`src/rtl/adder_sched_pkg.sv`:
```
// Shared types and helpers for the round-robin adder scheduler.
// Latency: n/a (types, constants and a combinational helper only).
// Backpressure: n/a.
package adder_sched_pkg;

    // FSM states; ST_LOCKED is only reachable when chaining is compiled in
    typedef enum logic {
        ST_ARB    = 1'b0,
        ST_LOCKED = 1'b1
    } sched_state_t;

    // Upper bound on requesters handled by rr_pick, and its index width
    localparam int RR_MAX   = 32;
    localparam int RR_IDX_W = $clog2(RR_MAX);

    // One-hot grant: first valid bit scanning upward from ptr+1, wrapping modulo n
    function automatic logic [RR_MAX-1:0] rr_pick(
        input logic [RR_MAX-1:0] valid,
        input int unsigned       ptr,
        input int unsigned       n
    );
        logic [RR_MAX-1:0] g;
        int unsigned       idx;
        g   = '0;
        idx = 0;
        for (int unsigned k = 1; k <= RR_MAX; k++) begin
            if (k <= n && g == '0) begin
                idx = (ptr + k) % n;
                if (valid[idx[RR_IDX_W-1:0]]) begin
                    g[idx[RR_IDX_W-1:0]] = 1'b1;
                end
            end
        end
        return g;
    endfunction

endpackage

```
`src/rtl/rr_arbiter.sv`:
```
// Round-robin grant generator: lowest-priority slot is the one just served (ptr).
// Latency: 0 cycles (combinational grant from valid/ptr).
// Backpressure: advance=0 suppresses every grant; the pointer itself lives in the caller.
module rr_arbiter
    import adder_sched_pkg::*;
#(
    parameter int NUM_REQ = 4,
    parameter int ID_W    = 2
) (
    input  logic [NUM_REQ-1:0] valid,
    input  logic [ID_W-1:0]    ptr,
    input  logic               advance,
    output logic [NUM_REQ-1:0] grant,
    output logic [ID_W-1:0]    grant_idx
);

    logic [RR_MAX-1:0] pick;

    // Pick the next valid requester after ptr and encode its index
    always_comb begin
        pick      = rr_pick(RR_MAX'(valid), int'(ptr), NUM_REQ);
        grant     = advance ? pick[NUM_REQ-1:0] : '0;
        grant_idx = '0;
        for (int i = 0; i < NUM_REQ; i++) begin
            if (grant[i]) begin
                grant_idx = ID_W'(i);
            end
        end
    end

endmodule

```
`src/rtl/test_adder.sv`:
```
// Combinational WIDTH-bit adder with carry in and carry out.
// Latency: 0 cycles (purely combinational).
// Backpressure: none; the caller decides when the result is captured.
module test_adder #(
    parameter int WIDTH = 8
) (
    input  logic [WIDTH-1:0] a,
    input  logic [WIDTH-1:0] b,
    input  logic             cin,
    output logic [WIDTH-1:0] sum,
    output logic             cout
);

    // Add at WIDTH+1 bits so the top bit is the carry out
    assign {cout, sum} = {1'b0, a} + {1'b0, b} + {{WIDTH{1'b0}}, cin};

endmodule

```
`src/rtl/adder_rr_scheduler.sv`:
```
// Time-shares one test_adder across NUM_REQ requesters with round-robin arbitration.
// Latency: 1 cycle from accepted request to registered response.
// Backpressure: a held response (rsp_valid & !rsp_ready) blocks all grants; ADDER_SCHED_CHAIN_EN adds multi-beat carry chaining.
module adder_rr_scheduler
    import adder_sched_pkg::*;
#(
    parameter int WIDTH   = 8,
    parameter int NUM_REQ = 4,
    parameter int ID_W    = 2
) (
    input  logic                     clk,
    input  logic                     rst_n,
    input  logic [NUM_REQ-1:0]       req_valid,
    output logic [NUM_REQ-1:0]       req_ready,
    input  logic [NUM_REQ*WIDTH-1:0] req_a,
    input  logic [NUM_REQ*WIDTH-1:0] req_b,
    input  logic [NUM_REQ-1:0]       req_cin,
    input  logic [NUM_REQ-1:0]       req_chain,
    output logic                     rsp_valid,
    input  logic                     rsp_ready,
    output logic [WIDTH-1:0]         rsp_sum,
    output logic                     rsp_cout,
    output logic [ID_W-1:0]          rsp_id
);

    logic               can_accept;
    logic [ID_W-1:0]    rr_ptr;
    logic               arb_adv;
    logic [NUM_REQ-1:0] arb_grant;
    logic [ID_W-1:0]    arb_idx;
    logic [NUM_REQ-1:0] sel_oh;
    logic [ID_W-1:0]    sel_idx;
    logic               sel_cin;
    logic               last_beat;
    logic               xfer;
    logic [WIDTH-1:0]   op_a;
    logic [WIDTH-1:0]   op_b;
    logic [WIDTH-1:0]   add_sum;
    logic               add_cout;

    // Accept a new request whenever the response slot is empty or drains this cycle
    assign can_accept = !rsp_valid | rsp_ready;

    rr_arbiter #(
        .NUM_REQ (NUM_REQ),
        .ID_W    (ID_W)
    ) u_arb (
        .valid     (req_valid),
        .ptr       (rr_ptr),
        .advance   (arb_adv),
        .grant     (arb_grant),
        .grant_idx (arb_idx)
    );

`ifdef ADDER_SCHED_CHAIN_EN
    sched_state_t    state;
    logic [ID_W-1:0] lock_id;
    logic            carry_q;

    assign arb_adv   = (state == ST_ARB);
    assign last_beat = !req_chain[sel_idx];

    // While locked only the chain owner is selected and its carry comes from carry_q
    always_comb begin
        sel_oh  = arb_grant;
        sel_idx = arb_idx;
        sel_cin = req_cin[arb_idx];
        if (state == ST_LOCKED) begin
            sel_idx = lock_id;
            sel_cin = carry_q;
            for (int i = 0; i < NUM_REQ; i++) begin
                sel_oh[i] = (lock_id == ID_W'(i));
            end
        end
    end

    // Chain FSM: lock onto a requester for the beats of a multi-precision add
    always_ff @(posedge clk) begin
        if (!rst_n) begin
            state   <= ST_ARB;
            lock_id <= '0;
            carry_q <= 1'b0;
        end else if (xfer) begin
            case (state)
                ST_ARB: begin
                    if (req_chain[sel_idx]) begin
                        state   <= ST_LOCKED;
                        lock_id <= sel_idx;
                        carry_q <= add_cout;
                    end
                end
                ST_LOCKED: begin
                    carry_q <= add_cout;
                    if (!req_chain[sel_idx]) begin
                        state <= ST_ARB;
                    end
                end
                default: state <= ST_ARB;
            endcase
        end
    end
`else
    logic unused_chain;

    assign unused_chain = ^req_chain;
    assign arb_adv      = 1'b1;
    assign last_beat    = 1'b1;
    assign sel_oh       = arb_grant;
    assign sel_idx      = arb_idx;
    assign sel_cin      = req_cin[arb_idx];
`endif

    assign req_ready = sel_oh & {NUM_REQ{can_accept}};
    assign xfer      = |(req_valid & req_ready);
    assign op_a      = req_a[sel_idx*WIDTH +: WIDTH];
    assign op_b      = req_b[sel_idx*WIDTH +: WIDTH];

    test_adder #(
        .WIDTH (WIDTH)
    ) u_add (
        .a    (op_a),
        .b    (op_b),
        .cin  (sel_cin),
        .sum  (add_sum),
        .cout (add_cout)
    );

    // Response register: load on transfer, drop valid once consumed, hold under backpressure
    always_ff @(posedge clk) begin
        if (!rst_n) begin
            rsp_valid <= 1'b0;
            rsp_sum   <= '0;
            rsp_cout  <= 1'b0;
            rsp_id    <= '0;
        end else if (xfer) begin
            rsp_valid <= 1'b1;
            rsp_sum   <= add_sum;
            rsp_cout  <= add_cout;
            rsp_id    <= sel_idx;
        end else if (rsp_valid && rsp_ready) begin
            rsp_valid <= 1'b0;
        end
    end

    // Round-robin pointer advances once per completed turn (a whole chain counts as one)
    always_ff @(posedge clk) begin
        if (!rst_n) begin
            rr_ptr <= ID_W'(NUM_REQ - 1);
        end else if (xfer && last_beat) begin
            rr_ptr <= sel_idx;
        end
    end

endmodule
```
`config.mk`:
```
export PLATFORM = ihp-sg13g2
export DESIGN_NAME = adder_rr_scheduler
export DESIGN_NICKNAME = d
export VERILOG_FILES = /design/src/rtl/adder_sched_pkg.sv /design/src/rtl/rr_arbiter.sv /design/src/rtl/test_adder.sv /design/src/rtl/adder_rr_scheduler.sv
export SDC_FILE = /design/constraint.sdc
export NUM_CORES = 1
export LEC_CHECK = 0
export ABC_AREA = 1
export BUFFER_PORTS_ARGS = -buffer_cell sg13g2_buf_2
export CAP_MARGIN = 15
export CORE_MARGIN = 20
export CORE_UTILIZATION = 46
export CTS_BUF_LIST = sg13g2_buf_8
export DETAILED_ROUTE_END_ITERATION = 16
export PLACE_DENSITY = 0.8
export SYNTH_ARGS = -nofsm -noshare
export SYNTH_HDL_FRONTEND = slang
export SYNTH_SLANG_ARGS = --single-unit
```
`constraint.sdc`:
```
create_clock -name clk -period 2.4 [get_ports clk]
set_input_delay 0 -clock clk [delete_from_list [all_inputs] [get_ports clk]]
set_output_delay 0 -clock clk [all_outputs]
set_load 0.01 [all_outputs]
```
==> impl_metrics.csv, run 1 <==
group,metric,value,unit
min_path,hold_class,"in2reg",
clock_tree,cts_made_buffers,3,
clock_tree,clk_pin_slew,0.03,ns
synth,synthMuxAreaShare,0,%
place,dp_hpwl,7490,microns
synth,synth-simple-area-share,42.6,%
place,gp_congestion,0.606,
min_path,min_delay_path_depth,3,
global_route,grtUsageTotal,7.92,%
critical_path,crit_type,"reg2reg",
sta,rsz0062_at_grt,"true",
layout,diodes,0,
status,violations,"setup timing",
global_route,grt.overflow.total,0,
global_route,grt_first_pass_wirelength,14300,microns
floorplanning,fp.dieArea,15200,sq um
synth,synth_comb_area_leader,"simple AND/OR/NAND/NOR gates",
layout,ff_latch_area,689,sq um
run,maxCapViolCount,0,
synth,yosys_warnings,1,
critical_path,crit_slowest_cell,"nor3_1",
place,numPortBuffers,90,
critical_path,end_kind,"flip-flop",
route,first_pass_iters,4,
global_route,antenna_found_initial,0,
route,drc,0,
sta,min_period_over_period,108,%
synth,synth-seq-area-share,21.5,%
clock_tree,clkSinkCount,14,
route,wl_per_cell,19.4,microns
route,via_per_inst,5.08,
layout,multi_input_area,2280,sq um
sta,min_period,2.59,ns
layout,nets,556,
sta,setup_viol,5,
sta,finalHoldViolCount,0,
global_route,grt_pass1_vias,2427,
synth,netlist_area,3190,sq um
clock_tree,cts_root_buffer,"buf_8",
route,ant_nets,0,
global_route,grt_max_degree,9,
sta,skew,0.00127,ns
sta,drv_fanout,0,
clock_tree,htreeDepth,1,
synth,synth_compound_area_share,19.4,%
synth,syn_area_per_cell,10.9,sq um
synth,syn_inst,293,
sta,setup_ws,-0.188,ns
clock_tree,clock_path_buffers,2,
sta,worstMarginPinSlew,0.214,ns
synth,synth_xor_area_share,6.38,%
sta,fmax,386,MHz
critical_path,critPathLaunchType,"flip-flop",
clock_tree,tritoncts,"built",
floorplanning,io_pins,95,
route,vias,2415,
synth,yosysUniqueCellTypes,26,
critical_path,cp.arrival,2.59,ns
sta,tns,-0.668,ns
floorplanning,num_tap_cells,0,
floorplanning,rows,21,
floorplanning,fp.dieH,123,microns
layout,nFillCells,351,
critical_path,required,2.41,ns
floorplanning,core,6590,sq um
floorplanning,dieWidth,123,microns
layout,syn_to_final_growth,52.1,%
route,drtIter0Drc,133,
clock_tree,clkLatencyLatePin,0.13,ns
synth,ys_seq_elements,14,
clock_tree,cts_hold_buf,0,
floorplanning,initial_core_util,48.3,%
route,wirelength,9210,microns
status,run_status,"complete, but fails checks",
critical_path,crit_path_max_incr_delay,0.20,ns
critical_path,reg2reg_depth,31,
sta,relSlewSlack,91.5,%
sta,finalMaxSlewViolations,0,
layout,post_route_cells_drive_above_1_share,34.5,%
critical_path,critPathMostFrequentCell,"nand2_2",
critical_path,path_max_fanout,8,
[flip-flops by register name (all words and copies together) (netlist names)]
| name | flops |
|---|---|
| rr_ptr | 2 |
| rsp_cout | 1 |
| rsp_id | 2 |
| rsp_sum | 8 |
| rsp_valid | 1 |
[logic make-up after synthesis]
logic type | count (synthesis)
AOI/OAI and AO/OA | 64
xor gates and xnor gates | 14
buffers and inverters | 41
DFF | 14
other | 1
and+or+nand+nor | 159
[synth_stat cells]
| cell type | instances | area (sq um) |
|---|---|---|
| a221oi_1 | 1 | 14.5 |
| buf_8 | 3 | 70.8 |
| dfrbpq_1 | 14 | 686 |
| buf_1 | 4 | 29.0 |
| buf_2 | 4 | 36.3 |
| nor2_2 | 7 | 76.2 |
| nand2_2 | 18 | 196 |
| inv_4 | 1 | 10.9 |
| buf_4 | 1 | 14.5 |
| tiehi | 1 | 7.26 |
| nand2b_1 | 13 | 118 |
| or2_1 | 7 | 63.5 |
| nor2b_2 | 2 | 25.4 |
| nor3_1 | 9 | 81.6 |
| inv_1 | 27 | 147 |
| a22oi_1 | 11 | 119 |
| a21oi_1 | 39 | 354 |
| nor2b_1 | 10 | 90.7 |
| inv_2 | 1 | 7.26 |
| a21oi_2 | 2 | 29.0 |
| o21ai_1 | 11 | 99.8 |
| nand2_1 | 45 | 327 |
| xnor2_1 | 9 | 131 |
| nor2_1 | 31 | 225 |
| nand3_1 | 17 | 154 |
| xor2_1 | 5 | 72.6 |
[cells in the final DEF, fill, tap and decap left out, types with 11 or more instances in the layout]
| cell type | synthesis | routed |
|---|---|---|
| buf_2 | 4 | 101 |
| buf_1 | 4 | 73 |
| nand2_1 | 45 | 35 |
| a21oi_1 | 39 | 31 |
| nor2_1 | 31 | 28 |
| nand2_2 | 18 | 28 |
| inv_1 | 27 | 26 |
| nand3_1 | 17 | 17 |
| tiehi | 1 | 14 |
| nand2b_1 | 13 | 13 |
| dfrbpq_1 | 14 | 12 |
| o21ai_1 | 11 | 11 |
| a22oi_1 | 11 | 11 |
[stage by stage]
stage               utilization [%]  instances  setup slack [ns]  hold WS [ns]  area, sq um
detailed placement             68.3        450            -0.162         0.189         4500
CTS                            72.4        471           -0.0785        0.0546         4770
global placement               68.3        450           -0.0301         0.191         4500
floorplan                         -        306            0.0481         0.118         3280
finish                         73.5        475            -0.188        0.0604         4840
global route                   73.5        475            -0.445        0.0644         4840
[critical path, delay by kind of cell (launching register included)]
family	cells	cell delay, ns
AND/OR/NAND/NOR	21	1.42
XOR/XNOR	2	0.26
flip-flops	1	0.19
AO/OA/AOI/OAI	3	0.23
buffers and inverters	5	0.38
[routing by layer]
| layer | track usage (%) | vias up | routed length (microns) | share of wire [%] |
|---|---|---|---|---|
| Metal5 | 0 | - | 0 | 0 |
| Metal4 | 0 | 0 | 251 | 2.7 |
| Metal3 | 11.9 | 58 | 3870 | 42 |
| Metal2 | 20.9 | 1046 | 5080 | 55 |
| Metal1 | - | 1311 | - | - |
[layout make-up]
type	instances	share of cell area, %
tie	14	2.10
timing repair buffer	178	31.8
multi-input combinational	237	47.0
inverter	29	3.45
sequential	14	14.2
clock buffer	3	1.46
[path summary, 6_finish.rpt]
check | start | endpoint | slack [ns]
setup / recovery | rr_ptr[0] | rsp_sum[7] | -0.19
hold / removal | rst_n | rsp_sum[5] | 0.06
setup reg to reg | rr_ptr[0] | rsp_sum[7] | -0.19
hold reg to reg | rsp_id[1] | rsp_id[1] | 0.30
[what timing repair did]
action,in CTS,in global routing
gates resized for setup,18,13
setup buffers,19,8
endpoints found under the setup margin,4,8
pin swaps,17,18
Power of run 1 is left out: the tool's default activity adds up to more than one toggle a clock period on the data nets, which glitch-free logic cannot reach.
==> inputs of run 2 (changes only) <==
==> constraint.sdc (replaced) <==
create_clock -name clk -period 2.1 [get_ports clk]
set_input_delay 0 -clock clk [delete_from_list [all_inputs] [get_ports clk]]
set_output_delay 0 -clock clk [all_outputs]
set_load 0.01 [all_outputs]
==> impl_metrics.csv, run 2 (same netlist as run 1, synthesis figures left out) <==
group,metric,value,unit
clock_tree,htreeDepth,1,
clock_tree,clk_pin_slew,0.03,ns
sta,min_period_over_period,122,%
sta,finalMaxSlewViolations,0,
sta,fmax,389,MHz
layout,fin_util,75.9,%
layout,fin_area,5000,sq um
sta,setup_viol,14,
clock_tree,clock_path_buffers,2,
clock_tree,cts_made_buffers,3,
route,ant_nets,0,
place,gp_congestion,0.593,
critical_path,crit_path_max_incr_delay,0.23,ns
global_route,grt_max_degree,9,
global_route,grt.overflow.total,0,
floorplanning,fp.dieH,123,microns
min_path,hold_class,"in2reg",
floorplanning,core,6590,sq um
clock_tree,cts_root_buffer,"buf_8",
critical_path,critPathMostFrequentCell,"nand2_2",
min_path,hold_start,"rst_n",
clock_tree,clkLatencyLatePin,0.13,ns
sta,worstMarginPinSlew,0.205,ns
floorplanning,rows,21,
layout,top_regs,"rsp_sum x8, rr_ptr x2, rsp_id x2",
critical_path,path_max_fanout,8,
layout,post_route_cells_drive_above_1_share,34.6,%
critical_path,crit_slowest_cell,"dfrbpq_2",
status,violations,"setup timing",
floorplanning,initial_core_util,48.3,%
layout,regMostFlops,"rsp_sum",
critical_path,rr_endpoint,"rsp_sum[7]",
layout,diodes,0,
clock_tree,tritoncts,"built",
route,vias,2438,
floorplanning,fp.dieArea,15200,sq um
route,drtIter0Drc,119,
min_path,min_delay_path_depth,3,
floorplanning,dieWidth,123,microns
layout,syn_to_final_growth,56.9,%
sta,finalHoldViolCount,0,
clock_tree,clkSinkCount,14,
critical_path,reg2reg_depth,35,
min_path,holdPathEnd,"rsp_sum[1]",
layout,final_cell_mix,"buf_2, buf_1, a21oi_1, nand2_1, nand2_2",
global_route,grt_pass1_vias,2407,
sta,rsz0062_at_grt,"true",
place,placed_area,4640,sq um
layout,largest_reg_flops,8,
critical_path,critPathLaunchType,"flip-flop",
critical_path,r2r-start,"rr_ptr[0]",
layout,nets,569,
critical_path,required,2.11,ns
critical_path,ff2ff_setup_slack,-0.47,ns
route,drc,0,
floorplanning,io_pins,95,
critical_path,end_kind,"flip-flop",
sta,relSlewSlack,91.8,%
route,first_pass_iters,4,
status,run_status,"complete, but fails checks",
global_route,grtUsageTotal,8.27,%
place,numPortBuffers,90,
sta,drv_fanout,0,
place,dp_hpwl,7770,microns
critical_path,cp.arrival,2.58,ns
floorplanning,num_tap_cells,0,
route,wirelength,9380,microns
run,maxCapViolCount,0,
sta,min_period,2.57,ns
route,via_per_inst,4.99,
sta,setup_ws,-0.471,ns
global_route,grt_first_pass_wirelength,14700,microns
critical_path,crit_type,"reg2reg",
route,wl_per_cell,19.2,microns
global_route,antenna_found_initial,0,
sta,skew,0.00118,ns
layout,final_common_cell,"buf_2",
-- run 2: cell count changes in the layout (fill, tap and decap cells not counted), moves of 3 or more --
cell     before  now
nor2_1       28   24
a21oi_2      10    5
a21oi_1      31   36
nor2_2       10   14
buf_8         7   10
buf_1        73   83
-- run 2: worst max path at each step --
stage / start / end / slack, ns
finish: rr_ptr[0] / rsp_sum[7] / -0.47
CTS: rr_ptr[0] / rsp_sum[7] / -0.39
global placement: rr_ptr[1] / rsp_sum[7] / -0.31
detailed placement: rr_ptr[1] / rsp_sum[7] / -0.43
global route: rr_ptr[0] / rsp_sum[7] / -0.74
floorplan: rr_ptr[1] / rsp_sum[7] / -0.21
-- run 2: area by class of cell --
class                      instances  area, sq um
multi-input combinational        237         2260
timing repair buffer             191         1690
fill                             341         1590
sequential                        14          689
inverter                          29          176
tie                               14          102
clock buffer                       3         70.8
clock inverter                     1         5.44
-- run 2: metal layers --
layer / wire [microns] / vias to the layer above / track usage, %
Metal3: 3800 / 62 / 11.7
Metal4: 283 / 0 / 0
Metal2: 5300 / 1039 / 22.7
Metal1: - / 1337 / -
Metal5: 0 / - / 0
-- run 2: worst max-delay path, delay by kind of cell (launching register included) --
kind | cells | cell delay [ns]
and+or+nand+nor | 30 | 1.82
buffers and inverters | 3 | 0.30
DFF | 1 | 0.23
AOI/OAI and AO/OA | 2 | 0.11
-- run 2: what timing repair did --
| item | CTS | global route |
|---|---|---|
| hold buffers | 0 | 0 |
| gates resized for setup | 19 | 8 |
| pin swaps | 17 | 8 |
| setup endpoints to repair | 7 | 15 |
| setup buffers | 22 | 4 |
| endpoints found under the hold margin | 0 | 0 |
-- run 2: per-stage QoR --
step / setup slack, ns / hold slack, ns / setup TNS [ns] / cells
after floorplan: -0.212 / 0.118 / -0.613 / 306
after global placement: -0.310 / 0.193 / -1.26 / 462
after detailed placement: -0.430 / 0.195 / -1.96 / 462
after CTS: -0.389 / 0.0601 / -2.96 / 485
after global routing: -0.735 / 0.0662 / -8.12 / 489
final: -0.471 / 0.0632 / -4.52 / 489
Power of run 2 is left out for the same reason.
